Note: the PDK is modified. The flow below ran on IHP SG13G2 with a modified .lib file, in which the cells' delays, pin capacitances and power were randomly rescaled. The results are therefore not those of the original IHP SG13G2. The other PDK files (.lef, .gds, wire RC) are unchanged.

[src/rtl/kernel_weight_loader.sv]
// kernel_weight_loader: walks a weights ROM once per start pulse
// and presents the captured kernel as one flat bus.
module kernel_weight_loader #(
   parameter int PARA_WIDTH  = 8,
   parameter int KERNEL_SIZE = 25,
   parameter int ADDR_WIDTH  = 5
) (
   input  logic                              clk,
   input  logic                              rst,
   input  logic                              start,
   output logic                              busy,
   output logic                              done,
   output logic                              kernel_valid,
   output logic [KERNEL_SIZE*PARA_WIDTH-1:0] kernel_flat,
   output logic                              rom_r_en,
   output logic [ADDR_WIDTH-1:0]             rom_raddr,
   input  logic [PARA_WIDTH-1:0]             rom_dout
);

   typedef enum logic [1:0] {
      IDLE  = 2'd0,
      FETCH = 2'd1,
      DRAIN = 2'd2,
      DONE  = 2'd3
   } state_t;

   localparam logic [ADDR_WIDTH-1:0] LAST = ADDR_WIDTH'(KERNEL_SIZE - 1);

   state_t                state;
   state_t                state_nxt;
   logic [ADDR_WIDTH-1:0] addr_q;
   logic [ADDR_WIDTH-1:0] cap_addr;
   logic                  cap_en;

   // state register
   always_ff @(posedge clk) begin
      if (rst) state <= IDLE;
      else     state <= state_nxt;
   end

   // next-state logic; start outside IDLE is ignored
   always_comb begin
      state_nxt = state;
      unique case (state)
         IDLE:  if (start) state_nxt = FETCH;
         FETCH: if (addr_q == LAST) state_nxt = DRAIN;
         DRAIN: state_nxt = DONE;
         DONE:  state_nxt = IDLE;
         default: state_nxt = IDLE;
      endcase
   end

   // decoded outputs; addr_q is zero whenever not fetching
   always_comb begin
      busy      = (state != IDLE);
      done      = (state == DONE);
      rom_r_en  = (state == FETCH);
      rom_raddr = addr_q;
   end

   // address counter: one address per FETCH cycle, back to 0 after the last
   always_ff @(posedge clk) begin
      if (rst)
         addr_q <= '0;
      else if (state == FETCH && addr_q != LAST)
         addr_q <= addr_q + 1'b1;
      else
         addr_q <= '0;
   end

   // ROM data lags the request by one cycle, so delay enable and address
   always_ff @(posedge clk) begin
      if (rst) begin
         cap_en   <= 1'b0;
         cap_addr <= '0;
      end else begin
         cap_en   <= rom_r_en;
         cap_addr <= rom_raddr;
      end
   end

   // register bank: write the returned word into the slot it was fetched for
   always_ff @(posedge clk) begin
      if (rst) begin
         kernel_flat <= '0;
      end else begin
         for (int i = 0; i < KERNEL_SIZE; i++) begin
            if (cap_en && cap_addr == ADDR_WIDTH'(i))
               kernel_flat[i*PARA_WIDTH +: PARA_WIDTH] <= rom_dout;
         end
      end
   end

   // kernel_valid drops on an accepted start, rises as DONE is entered
   always_ff @(posedge clk) begin
      if (rst)
         kernel_valid <= 1'b0;
      else if (state == IDLE && start)
         kernel_valid <= 1'b0;
      else if (state == DRAIN)
         kernel_valid <= 1'b1;
   end

endmodule

[config.mk]
export PLATFORM = ihp-sg13g2
export DESIGN_NAME = kernel_weight_loader
export DESIGN_NICKNAME = d
export VERILOG_FILES = /design/src/rtl/kernel_weight_loader.sv
export SDC_FILE = /design/constraint.sdc
export NUM_CORES = 1
export LEC_CHECK = 0
export BUFFER_PORTS_ARGS = -buffer_cell sg13g2_buf_2
export CAP_MARGIN = 20
export CORE_UTILIZATION = 49
export DETAILED_ROUTE_END_ITERATION = 6
export GPL_TIMING_DRIVEN = 1
export LIB_FILES = /design/modified/sg13g2_stdcell_typ_1p20V_25C.lib
export PLACE_DENSITY = 0.81
export SLEW_MARGIN = 20
export SYNTH_ARGS = -nofsm -noshare
export SYNTH_HDL_FRONTEND = slang
export SYNTH_SLANG_ARGS = --single-unit
[constraint.sdc]
create_clock -name clk -period 1.2 [get_ports clk]
set_input_delay 0.18 -clock clk [delete_from_list [all_inputs] [get_ports clk]]
set_output_delay 0.18 -clock clk [all_outputs]
set_load 0.01 [all_outputs]
[ihp-sg13g2_excerpts/config.mk]
# Some lines of ihp-sg13g2/config.mk
# A value set with ?= is a default, which the design's own settings replace.
export DONT_USE_CELLS += \
sg13g2_lgcp_1 \
sg13g2_sighold \
sg13g2_slgcp_1 \
sg13g2_dfrbp_2
export MIN_ROUTING_LAYER    ?= Metal2
export MAX_ROUTING_LAYER    ?= Metal5
[ihp-sg13g2_excerpts/tech.lef]
# Some lines of ihp-sg13g2/lef/sg13g2_tech.lef
LAYER Metal1
  TYPE ROUTING ;
  DIRECTION HORIZONTAL ;
  PITCH 0.42 ;
  WIDTH 0.16 ;
END Metal1
LAYER Metal2
  TYPE ROUTING ;
  DIRECTION VERTICAL ;
  PITCH 0.48 ;
  WIDTH 0.20 ;
END Metal2
LAYER Metal3
  TYPE ROUTING ;
  DIRECTION HORIZONTAL ;
  PITCH 0.42 ;
  WIDTH 0.20 ;
END Metal3
LAYER Metal4
  TYPE ROUTING ;
  DIRECTION VERTICAL ;
  PITCH 0.48 ;
  WIDTH 0.20 ;
END Metal4
LAYER Metal5
  TYPE ROUTING ;
  DIRECTION HORIZONTAL ;
  PITCH 0.42 ;
  WIDTH 0.20 ;
END Metal5
# Some lines of ihp-sg13g2/lef/sg13g2_stdcell.lef
SITE CoreSite
  CLASS CORE ;
  SIZE 0.48 BY 3.78 ;
END CoreSite
[ihp-sg13g2_excerpts/setRC.tcl]
# Some lines of ihp-sg13g2/setRC.tcl
# Resistance in kohm and capacitance in pF, per um of wire. Final timing uses extracted values instead.
set_layer_rc -layer Metal2 -resistance 2.53519E-03 -capacitance 1.69121E-04
set_layer_rc -layer Metal3 -resistance 1.54329E-03 -capacitance 1.82832E-04
set_layer_rc -layer Metal4 -resistance 6.31424E-04 -capacitance 1.66454E-04
set_layer_rc -layer Metal5 -resistance 6.84051E-04 -capacitance 8.57431E-05
set_wire_rc -signal -resistance 2.07259E-03 -capacitance 1.73072E-04
set_wire_rc -clock -resistance 2.48603E-03 -capacitance 1.44812E-04
[ihp-sg13g2_excerpts/modified/cells.lib]
/* Modified .lib (not the original IHP SG13G2 values) */
/* An excerpt, not the whole library; the values are the modified ones that the flow read. It holds,
   for a selection of cell families, the type with the most instances after synthesis. It also
   covers part of the worst setup path after layout. Some of that path's arcs have their delay
   table, with only the index points near the path's slews and loads. Where several tables fit an
   arc's edges, the slowest sets its delay; tables that set no delay on this path are left out.
   Further tables are examples, with their first few index points only. Everything else is left out.
   */
/* /design/modified/sg13g2_stdcell_typ_1p20V_25C.lib (modified) */
library (sg13g2_stdcell_typ_1p20V_25C) {
  delay_model : table_lookup;
  capacitive_load_unit (1,pf);
  leakage_power_unit : "1pW";
  time_unit : "1ns";
  voltage_unit : "1V";
  nom_voltage : 1.2;
  power_lut_template (POWER_7x7ds1) {
    variable_1 : input_transition_time;
    variable_2 : total_output_net_capacitance;
  }
  lu_table_template (TIMING_DELAY_7x7ds1) {
    variable_1 : input_net_transition;
    variable_2 : total_output_net_capacitance;
  }
  power_lut_template (passive_POWER_7x1ds1) {
    variable_1 : input_transition_time;
  }
  cell (sg13g2_a21o_1) {
    area : 12.7008;
    cell_leakage_power : 121.888;
    pin (X) {
      direction : "output";
      function : "((A1*A2)+B1)";
      max_capacitance : 0.3;
      timing () {
        related_pin : "A1";
        timing_sense : positive_unate;
        timing_type : combinational;
        cell_rise (TIMING_DELAY_7x7ds1) {
          index_1 ("0.0186, 0.0966");
          index_2 ("0.001, 0.0234, 0.039");
          values ( \
            "0.0888456, 0.166606, 0.21502", \
            "0.128307, 0.206205, 0.254596" \
          );
        }
      }
    }
    pin (A1) {
      direction : "input";
      capacitance : 0.00304369;
      rise_capacitance : 0.00303518;
      fall_capacitance : 0.00305221;
    }
    pin (A2) {
      direction : "input";
      capacitance : 0.00314422;
      rise_capacitance : 0.00319356;
      fall_capacitance : 0.00309487;
    }
    pin (B1) {
      direction : "input";
      capacitance : 0.00294743;
      rise_capacitance : 0.00301948;
      fall_capacitance : 0.00287539;
    }
  }
  cell (sg13g2_and4_1) {
    area : 14.5152;
    cell_leakage_power : 71.3972;
    pin (X) {
      direction : "output";
      function : "(A*B*C*D)";
      max_capacitance : 0.3;
      timing () {
        related_pin : "A";
        timing_sense : positive_unate;
        timing_type : combinational;
        cell_rise (TIMING_DELAY_7x7ds1) {
          index_1 ("0.0186, 0.0966");
          index_2 ("0.001, 0.0234");
          values ( \
            "0.163848, 0.283176", \
            "0.207158, 0.327475" \
          );
        }
      }
    }
    pin (A) {
      direction : "input";
      capacitance : 0.00270154;
      rise_capacitance : 0.0026863;
      fall_capacitance : 0.00271678;
    }
    pin (B) {
      direction : "input";
      capacitance : 0.0028452;
      rise_capacitance : 0.0028845;
      fall_capacitance : 0.00280589;
    }
    pin (C) {
      direction : "input";
      capacitance : 0.00283996;
      rise_capacitance : 0.00288987;
      fall_capacitance : 0.00279005;
    }
    pin (D) {
      direction : "input";
      capacitance : 0.00284903;
      rise_capacitance : 0.0029097;
      fall_capacitance : 0.00278835;
    }
  }
  cell (sg13g2_buf_2) {
    area : 9.072;
    cell_leakage_power : 90.7725;
    pin (X) {
      direction : "output";
      function : "A";
      max_capacitance : 0.6;
      timing () {
        related_pin : "A";
        timing_sense : positive_unate;
        timing_type : combinational;
        cell_rise (TIMING_DELAY_7x7ds1) {
          index_1 ("0.0186, 0.0966, 0.174, 0.3294");
          index_2 ("0.001, 0.0468, 0.078");
          values ( \
            "0.0622358, 0.140084, 0.188663", \
            "0.103794, 0.182843, 0.231368", \
            "0.130684, 0.211376, 0.259976", \
            "0.169599, 0.254986, 0.302795" \
          );
        }
      }
    }
    pin (A) {
      direction : "input";
      capacitance : 0.00256687;
      rise_capacitance : 0.00260974;
      fall_capacitance : 0.00252401;
    }
  }
  cell (sg13g2_buf_8) {
    area : 23.5872;
    pin (X) {
      direction : "output";
      function : "A";
      max_capacitance : 2.4;
      timing () {
        related_pin : "A";
        timing_sense : positive_unate;
        timing_type : combinational;
        cell_rise (TIMING_DELAY_7x7ds1) {
          index_1 ("0.0186, 0.0966, 0.174");
          index_2 ("0.001, 0.1872");
          values ( \
            "0.0620161, 0.142869", \
            "0.103983, 0.186141", \
            "0.131286, 0.215624" \
          );
        }
        cell_fall (TIMING_DELAY_7x7ds1) {
          index_1 ("0.0966, 0.174");
          index_2 ("0.001, 0.1872, 0.312");
          values ( \
            "0.11122, 0.185316, 0.225029", \
            "0.13868, 0.215178, 0.254908" \
          );
        }
      }
    }
    pin (A) {
      direction : "input";
      capacitance : 0.00839446;
      rise_capacitance : 0.00853467;
      fall_capacitance : 0.00825427;
    }
  }
  cell (sg13g2_dfrbpq_1) {
    area : 48.9888;
    cell_leakage_power : 321.625;
    pin (Q) {
      direction : "output";
      function : "IQ";
      max_capacitance : 0.3;
    }
    pin (CLK) {
      direction : "input";
      capacitance : 0.00271429;
      rise_capacitance : 0.00290996;
      fall_capacitance : 0.002486;
      internal_power () {
        rise_power (passive_POWER_7x1ds1) {
          index_1 ("0.0186, 0.0966, 0.174");
          values ( \
            "0.0175644, 0.0169502, 0.0169922" \
          );
        }
      }
    }
    pin (D) {
      direction : "input";
      capacitance : 0.00139123;
      rise_capacitance : 0.00138134;
      fall_capacitance : 0.00140113;
    }
    pin (RESET_B) {
      direction : "input";
      capacitance : 0.00498493;
      rise_capacitance : 0.00499466;
      fall_capacitance : 0.00497681;
    }
    ff (IQ,IQN) {
      clear : "RESET_B'";
      clocked_on : "CLK";
      next_state : "D";
    }
  }
  cell (sg13g2_dfrbpq_2) {
    area : 50.8032;
    pin (Q) {
      direction : "output";
      function : "IQ";
      max_capacitance : 0.6;
      timing () {
        related_pin : "CLK";
        timing_sense : non_unate;
        timing_type : rising_edge;
        cell_rise (TIMING_DELAY_7x7ds1) {
          index_1 ("0.0186, 0.0966");
          index_2 ("0.001, 0.0468");
          values ( \
            "0.19595, 0.279917", \
            "0.239883, 0.323838" \
          );
        }
      }
    }
    pin (CLK) {
      direction : "input";
      capacitance : 0.00272348;
      rise_capacitance : 0.00291949;
      fall_capacitance : 0.0024948;
    }
    pin (D) {
      direction : "input";
      capacitance : 0.00139481;
      rise_capacitance : 0.00138506;
      fall_capacitance : 0.00140458;
    }
    pin (RESET_B) {
      direction : "input";
      capacitance : 0.00502811;
      rise_capacitance : 0.00503826;
      fall_capacitance : 0.00501965;
    }
    ff (IQ,IQN) {
      clear : "RESET_B'";
      clocked_on : "CLK";
      next_state : "D";
    }
  }
  cell (sg13g2_inv_1) {
    area : 5.4432;
    cell_leakage_power : 60.4831;
    pin (Y) {
      direction : "output";
      function : "!(A)";
      max_capacitance : 0.3;
      timing () {
        related_pin : "A";
        timing_sense : negative_unate;
        timing_type : combinational;
        cell_rise (TIMING_DELAY_7x7ds1) {
          index_1 ("0.0186, 0.0966");
          index_2 ("0.001, 0.0234, 0.039");
          values ( \
            "0.0271454, 0.112064, 0.169141", \
            "0.0525801, 0.16814, 0.227491" \
          );
        }
      }
    }
    pin (A) {
      direction : "input";
      capacitance : 0.0031542;
      rise_capacitance : 0.00321112;
      fall_capacitance : 0.00309728;
    }
  }
  cell (sg13g2_mux2_1) {
    area : 18.144;
    cell_leakage_power : 128.096;
    pin (X) {
      direction : "output";
      function : "(!S*A0)+(S*A1)";
      max_capacitance : 0.3;
      timing () {
        related_pin : "S";
        timing_sense : negative_unate;
        timing_type : combinational;
        when : "(A0 * !A1)";
        cell_rise (TIMING_DELAY_7x7ds1) {
          index_1 ("0.0186, 0.0966, 0.174");
          index_2 ("0.001, 0.0234");
          values ( \
            "0.132896, 0.212525", \
            "0.171192, 0.25094", \
            "0.195009, 0.274727" \
          );
        }
      }
      internal_power () {
        related_pin : "S";
        rise_power (POWER_7x7ds1) {
          index_1 ("0.0186, 0.0966");
          index_2 ("0.001, 0.0234, 0.039");
          values ( \
            "0.0129798, 0.013524, 0.0135634", \
            "0.0128492, 0.0133658, 0.0134493" \
          );
        }
      }
    }
    pin (A0) {
      direction : "input";
      capacitance : 0.00278055;
      rise_capacitance : 0.00282301;
      fall_capacitance : 0.00273808;
    }
    pin (A1) {
      direction : "input";
      capacitance : 0.00288461;
      rise_capacitance : 0.0029269;
      fall_capacitance : 0.00284232;
    }
    pin (S) {
      direction : "input";
      capacitance : 0.00505031;
      rise_capacitance : 0.00509659;
      fall_capacitance : 0.00500403;
    }
  }
  cell (sg13g2_nand3_1) {
    area : 9.072;
    cell_leakage_power : 54.9264;
    pin (Y) {
      direction : "output";
      function : "!(A*B*C)";
      max_capacitance : 0.3;
    }
    pin (A) {
      direction : "input";
      capacitance : 0.0037149;
      rise_capacitance : 0.0037613;
      fall_capacitance : 0.0036685;
    }
    pin (B) {
      direction : "input";
      capacitance : 0.00388224;
      rise_capacitance : 0.00401823;
      fall_capacitance : 0.00374625;
    }
    pin (C) {
      direction : "input";
      capacitance : 0.00384313;
      rise_capacitance : 0.00399932;
      fall_capacitance : 0.00368694;
    }
  }
  cell (sg13g2_nand4_1) {
    area : 10.8864;
    pin (Y) {
      direction : "output";
      function : "!(A*B*C*D)";
      max_capacitance : 0.3;
      timing () {
        related_pin : "D";
        timing_sense : negative_unate;
        timing_type : combinational;
        cell_fall (TIMING_DELAY_7x7ds1) {
          index_1 ("0.0186, 0.0966");
          index_2 ("0.001, 0.0234, 0.039");
          values ( \
            "0.0688537, 0.216539, 0.318254", \
            "0.090299, 0.240688, 0.342703" \
          );
        }
      }
    }
    pin (A) {
      direction : "input";
      capacitance : 0.00370363;
      rise_capacitance : 0.00374419;
      fall_capacitance : 0.00366306;
    }
    pin (B) {
      direction : "input";
      capacitance : 0.00388334;
      rise_capacitance : 0.004008;
      fall_capacitance : 0.00375866;
    }
    pin (C) {
      direction : "input";
      capacitance : 0.0039075;
      rise_capacitance : 0.00404856;
      fall_capacitance : 0.00376644;
    }
    pin (D) {
      direction : "input";
      capacitance : 0.00386915;
      rise_capacitance : 0.00402644;
      fall_capacitance : 0.00371187;
    }
  }
  cell (sg13g2_nor2b_1) {
    area : 9.072;
    cell_leakage_power : 61.2213;
    pin (Y) {
      direction : "output";
      function : "!(A+!B_N)";
      max_capacitance : 0.3;
      internal_power () {
        related_pin : "B_N";
        rise_power (POWER_7x7ds1) {
          index_1 ("0.0186, 0.0966, 0.174");
          index_2 ("0.001, 0.0234");
          values ( \
            "0.00528267, 0.00548517", \
            "0.00516204, 0.00542125", \
            "0.00512166, 0.00535974" \
          );
        }
      }
    }
    pin (A) {
      direction : "input";
      capacitance : 0.0032743;
      rise_capacitance : 0.00335707;
      fall_capacitance : 0.00319153;
    }
    pin (B_N) {
      direction : "input";
      capacitance : 0.00253784;
      rise_capacitance : 0.00257167;
      fall_capacitance : 0.00250403;
    }
  }
  cell (sg13g2_nor2b_2) {
    area : 12.7008;
    pin (Y) {
      direction : "output";
      function : "!(A+!B_N)";
      max_capacitance : 0.6;
      timing () {
        related_pin : "B_N";
        timing_sense : positive_unate;
        timing_type : combinational;
        cell_rise (TIMING_DELAY_7x7ds1) {
          index_1 ("0.0186, 0.0966");
          index_2 ("0.001, 0.0468");
          values ( \
            "0.120978, 0.329532", \
            "0.179539, 0.388276" \
          );
        }
      }
    }
    pin (A) {
      direction : "input";
      capacitance : 0.00635225;
      rise_capacitance : 0.00652734;
      fall_capacitance : 0.00617717;
    }
    pin (B_N) {
      direction : "input";
      capacitance : 0.00300213;
      rise_capacitance : 0.00305202;
      fall_capacitance : 0.00295223;
    }
  }
  cell (sg13g2_o21ai_1) {
    area : 9.072;
    cell_leakage_power : 93.7136;
    pin (Y) {
      direction : "output";
      function : "!((A1+A2)*B1)";
      max_capacitance : 0.3;
      timing () {
        related_pin : "A1";
        timing_sense : negative_unate;
        timing_type : combinational;
        cell_rise (TIMING_DELAY_7x7ds1) {
          index_1 ("0.0186, 0.0966, 0.174");
          index_2 ("0.001, 0.0234, 0.039");
          values ( \
            "0.0588205, 0.196792, 0.291266", \
            "0.0839065, 0.225308, 0.320031", \
            "0.100218, 0.249713, 0.344783" \
          );
        }
      }
    }
    pin (A1) {
      direction : "input";
      capacitance : 0.00364127;
      rise_capacitance : 0.00374131;
      fall_capacitance : 0.00354123;
    }
    pin (A2) {
      direction : "input";
      capacitance : 0.00360785;
      rise_capacitance : 0.00380974;
      fall_capacitance : 0.00340595;
    }
    pin (B1) {
      direction : "input";
      capacitance : 0.0034664;
      rise_capacitance : 0.00356359;
      fall_capacitance : 0.00336921;
    }
  }
  cell (sg13g2_or2_1) {
    area : 9.072;
    cell_leakage_power : 95.3628;
    pin (X) {
      direction : "output";
      function : "(A+B)";
      max_capacitance : 0.3;
      timing () {
        related_pin : "A";
        timing_sense : positive_unate;
        timing_type : combinational;
        cell_rise (TIMING_DELAY_7x7ds1) {
          index_1 ("0.0186, 0.0966");
          index_2 ("0.001, 0.0234, 0.039");
          values ( \
            "0.055803, 0.121118, 0.164116", \
            "0.0925951, 0.158428, 0.201479" \
          );
        }
      }
    }
    pin (A) {
      direction : "input";
      capacitance : 0.00281437;
      rise_capacitance : 0.0028036;
      fall_capacitance : 0.00282514;
    }
    pin (B) {
      direction : "input";
      capacitance : 0.00261872;
      rise_capacitance : 0.00267781;
      fall_capacitance : 0.00255961;
    }
  }
  cell (sg13g2_tiehi) {
    area : 7.2576;
    cell_leakage_power : 49.3562;
    pin (L_HI) {
      direction : "output";
      function : "1";
    }
  }
  cell (sg13g2_xor2_1) {
    area : 14.5152;
    cell_leakage_power : 131.22;
    pin (X) {
      direction : "output";
      function : "(A^B)";
      max_capacitance : 0.3;
      timing () {
        related_pin : "A";
        timing_sense : non_unate;
        timing_type : combinational;
        cell_rise (TIMING_DELAY_7x7ds1) {
          index_1 ("0.0186, 0.0966, 0.174");
          index_2 ("0.001, 0.0234");
          values ( \
            "0.0616625, 0.2002", \
            "0.0917066, 0.234955", \
            "0.110093, 0.264212" \
          );
        }
      }
    }
    pin (A) {
      direction : "input";
      capacitance : 0.00700923;
      rise_capacitance : 0.00709265;
      fall_capacitance : 0.00692579;
    }
    pin (B) {
      direction : "input";
      capacitance : 0.00626544;
      rise_capacitance : 0.00636446;
      fall_capacitance : 0.00616643;
    }
  }
}
# results with the modified .lib
---- The excerpt's cells in the synthesized netlist ----
instances and area
  cell type                      number  total area (um2)
  nor2b_1                        215     1,950.5
  dfrbpq_1                       214     10,483.6
  mux2_1                         200     3,628.8
  buf_2                          31      281.2
  nand3_1                        12      108.9
  nand4_1                        10      108.9
  buf_8                          6       141.5
  nor2b_2                        4       50.8
  o21ai_1                        3       27.2
  or2_1                          3       27.2
  inv_1                          3       16.3
  and4_1                         2       29.0
  xor2_1                         2       29.0
  a21o_1                         1       12.7
  tiehi                          1       7.3
  types not in the excerpt (15)  73      772.9
  all cells                      780     17,675.9

---- Slew, load and delay along the final worst setup path ----
With extracted wires. A load is pins plus wire; the timer also models wire resistance, so a delay can differ from the table's value at that load.
launch
  path type ............................... register -> register
  clock arrival at the launching flip-flop .. 0.3346 ns
arc by arc
  cell type  timing arc  transitions   input wire delay (ns)  slew at the input (ns)  load (pF)  arc delay (ns)
  dfrbpq_2   CLK -> Q    rise -> rise  0.0000                 0.0292                  0.0222     0.2407
  nor2b_2    B_N -> Y    rise -> rise  0.0002                 0.0667                  0.0139     0.2157
  buf_2      A -> X      rise -> rise  0.0002                 0.1183                  0.0122     0.1306
  buf_8      A -> X      rise -> rise  0.0002                 0.0434                  0.0423     0.0931
  nand4_1    D -> Y      rise -> fall  0.0006                 0.0378                  0.0100     0.1338
  buf_8      A -> X      fall -> fall  0.0001                 0.1245                  0.0586     0.1435
  mux2_1     S -> X      fall -> rise  0.0022                 0.0439                  0.0049     0.1591
end of the path
  arrival time ............................ 1.4548 ns
  data required time ...................... 1.3941 ns
  slack ................................... -0.0607 ns

# results with the modified .lib
==> impl_metrics.csv <==
group,metric,value,unit
logic_synthesis,synth.area.top_cells,"dfrbpq_1, mux2_1, nor2b_1",
sta,max_freq,0.793,GHz
cells_and_area,antenna_cells,0,
detailed_routing,wl,37.2,mm
placement,dpl_worst_slack,-0.0836,ns
worst_setup_path,path_depth,6,
detailed_routing,first_iter_violations,288,
cells_and_area,nNetsFinal,1320,
worst_setup_path,r2r_start,"cap_addr[2]",
grt,grt_overflow,0,
cells_and_area,synthToLayoutAreaGrowth,34.1,%
logic_synthesis,synth_seq_area_share,0.593,
cells_and_area,layoutNonFillerInstCount,1309,
grt,gr-usage-metal2,0.235,
clock_network,cts_tree,"done",
sta,finalCriticalPeriod,1.26,ns
sta,fin_setup_tns,-1.70,ns
detailed_routing,drc,0,
logic_synthesis,synth_cell_types,30,
cells_and_area,layout_common_cells,"buf_2, nor2b_1, tiehi",
detailed_routing,viasPerCell,5.04,
sta,worst-slew-pin-transition,0.238,ns
die,nWellTaps,0,
clock_network,cts_max_path_buffers,3,
detailed_routing,dr.pass1.iters,4,
die,coreArea,35100,um2
cells_and_area,finish.utilization,0.675,
clock_network,clk_latency,0.34,ns
sta,drv_fanout,0,
status,status,"complete, but fails checks",
grt,grt_util_metal4,0,
worst_setup_path,crit_start,"cap_addr[2]",
clock_network,htree_levels,2,
clock_network,clock_sinks,214,
worst_setup_path,cp_data_required_time,1.39,ns
grt,antenna_found_initial,0,
clock_network,clk_pin_slew_worst_paths,0.03,ns
grt,first_global_vias,7177,
die,rows,49,
logic_synthesis,synthXorXnorAreaFrac,0.00246,
worst_setup_path,critPathCaptureType,"register",
sta,rsz0062_at_grt,"yes",
placement,io_buffers,219,
status,violations,"setup timing",
worst_setup_path,crit_buf_inv,3,
logic_synthesis,muxShareOfSynthArea,0.205,
min_path,hold_path.class,"in -> reg",
clock_network,hold_buffers,0,
worst_setup_path,cp-start-kind,"register",
detailed_routing,ant_nets,0,
cells_and_area,drive_above_1_share,0.276,
flow_run,maxCapViolations,0,
sta,setup_ws,-0.0607,ns
worst_setup_path,rr_worst_depth,6,
worst_setup_path,cp.arrival,1.45,ns
worst_setup_path,r2r_end,"kernel_flat[164]",
worst_setup_path,critPathMostFrequentCell,"buf_8",
grt,track_usage,0.0954,
logic_synthesis,synth_comb_area_leader,"multiplexers",
pwr,vdd_drop_max,0.0141,V
worst_setup_path,slowest_stage,"dfrbpq_2",
sta,period_share,1.05,
grt,top_usage_layer,"Metal2",
logic_synthesis,synthCells,780,
min_path,hold_depth,4,
pwr,leakage,667,nW
logic_synthesis,synth_area_per_cell,22.7,um2
sta,drv_slew,0,
logic_synthesis,yosysTopAreaCellShare,0.593,
cells_and_area,final_common_cell,"buf_2",
pwr,powerDensity,1010,nW/um2
logic_synthesis,synth_compound_area_frac,0.00277,
worst_setup_path,path_cells,"nor2b_2, buf_2, buf_8, nand4_1, buf_8, mux2_1",
min_path,hold_end,"kernel_valid",
sta,relSlewSlack,0.905,
logic_synthesis,ys_seq_elements,214,
sta,final-setup-viol-count,64,
detailed_routing,wl_per_cell,28.4,um
grt,grt_pass1_wl,55.2,mm
placement,dp_hpwl,28.5,mm
worst_setup_path,cp_top_family,"buffers and inverters",
placement,place_congestion,0.560,
worst_setup_path,critPathMaxFanout,8,
die,pin_count,220,
grt,grt_use_metal3,0.155,
die,dieArea,50600,um2
min_path,min-delay-start,"start",
sta,skew,0.00730,ns
grt,grt_max_degree,9,
detailed_routing,vias,6596,
pwr,finalPower,0.0238,W
clock_network,clockRootBuffer,"buf_8",
die,die_height,225,um
logic_synthesis,syn_area,17700,um2
logic_synthesis,synth_top_area_cell,"dfrbpq_1",
logic_synthesis,yosys_warnings,1,
logic_synthesis,synth_flop_cell,"dfrbpq_1",
worst_setup_path,crit_type,"reg -> reg",
sta,hold_viol,0,
placement,dp.cells,1260,
logic_synthesis,synthSimpleGateAreaFrac,0.141,
worst_setup_path,cpPeakStageDelay,0.24,ns
worst_setup_path,reg2reg_slack,-0.06,ns
die,fp.dieW,225,um
clock_network,cts_buffers,32,
die,start_util,0.503,
[metal layers]
metal	share of wire	wire length (um)
Metal2	0.54	20200
Metal3	0.45	16800
Metal4	0.0052	193
Metal5	0	0
[logic make-up (layout without fill, tap and decap cells)]
kind of cell | after synthesis | in the layout
AND/OR/NAND/NOR | 270 | 270
flip-flops | 214 | 214
multiplexers | 200 | 200
buffers and inverters | 87 | 403
AO/OA/AOI/OAI | 5 | 5
XOR/XNOR | 3 | 3
other | 1 | 214
[cell type report]
type,instances,area (um2)
fillers,1623,11400
clock inverters,1,7.26
repair buffers,366,3990
multi-input cells,478,6240
flip-flops and latches,214,10500
clock buffers,33,1390
tie cells,214,1550
inverters,3,18.1
[registers in the layout (all words and copies together) (netlist names)]
name and cells:
kernel_flat 200, cap_addr 5, rom_raddr 5, state 2
cap_en 1, kernel_valid 1
[power breakdown]
part | switching, W | internal, W | total [W]
sequential | 0.0000152 | 0.0154 | 0.0154
clock | 0.00199 | 0.00580 | 0.00779
combinational | 0.000317 | 0.000320 | 0.000637
total | 0.00232 | 0.0215 | 0.0238
[stage by stage]
step | area [um2] | hold WS, ns
after floorplan | 19200 | 0.351
after global placement | 22000 | 0.343
after detailed placement | 22000 | 0.347
after CTS | 23600 | 0.114
after global routing | 23700 | 0.110
final | 23700 | 0.134
[what timing repair did]
| action | in CTS | in global routing |
|---|---|---|
| setup endpoints to repair | 152 | 193 |
| setup buffers | 8 | 9 |
| resized for setup | 13 | 19 |
| pin swaps | 6 | 13 |
| endpoints found under the hold margin | 0 | 0 |
[synth_stat cells, types with 2 or more instances]
cell / n
and4_1: 2
buf_1: 26
buf_2: 31
buf_4: 20
buf_8: 6
dfrbpq_1: 214
inv_1: 3
mux2_1: 200
nand2_1: 3
nand2b_1: 3
nand3_1: 12
nand4_1: 10
nor2_1: 5
nor2_2: 2
nor2b_1: 215
nor2b_2: 4
nor3_1: 4
nor4_1: 2
o21ai_1: 3
or2_1: 3
or3_1: 2
xor2_1: 2
[how the worst max path moves through the flow]
stage | slack [ns] | endpoint
floorplan | -0.04 | kernel_flat[81]
global placement | -0.08 | kernel_flat[16]
detailed placement | -0.08 | kernel_flat[56]
CTS | -0.04 | kernel_flat[56]
global route | -0.11 | kernel_flat[62]
finish | -0.06 | kernel_flat[164]
[worst reg2reg max path, stage by stage, from the launching register on]
cell and delay, ns:
dfrbpq_2 0.24, nor2b_2 0.22, buf_2 0.13, buf_8 0.09, nand4_1 0.13, buf_8 0.14
mux2_1 0.16
Power figures use the tool's default switching activity.
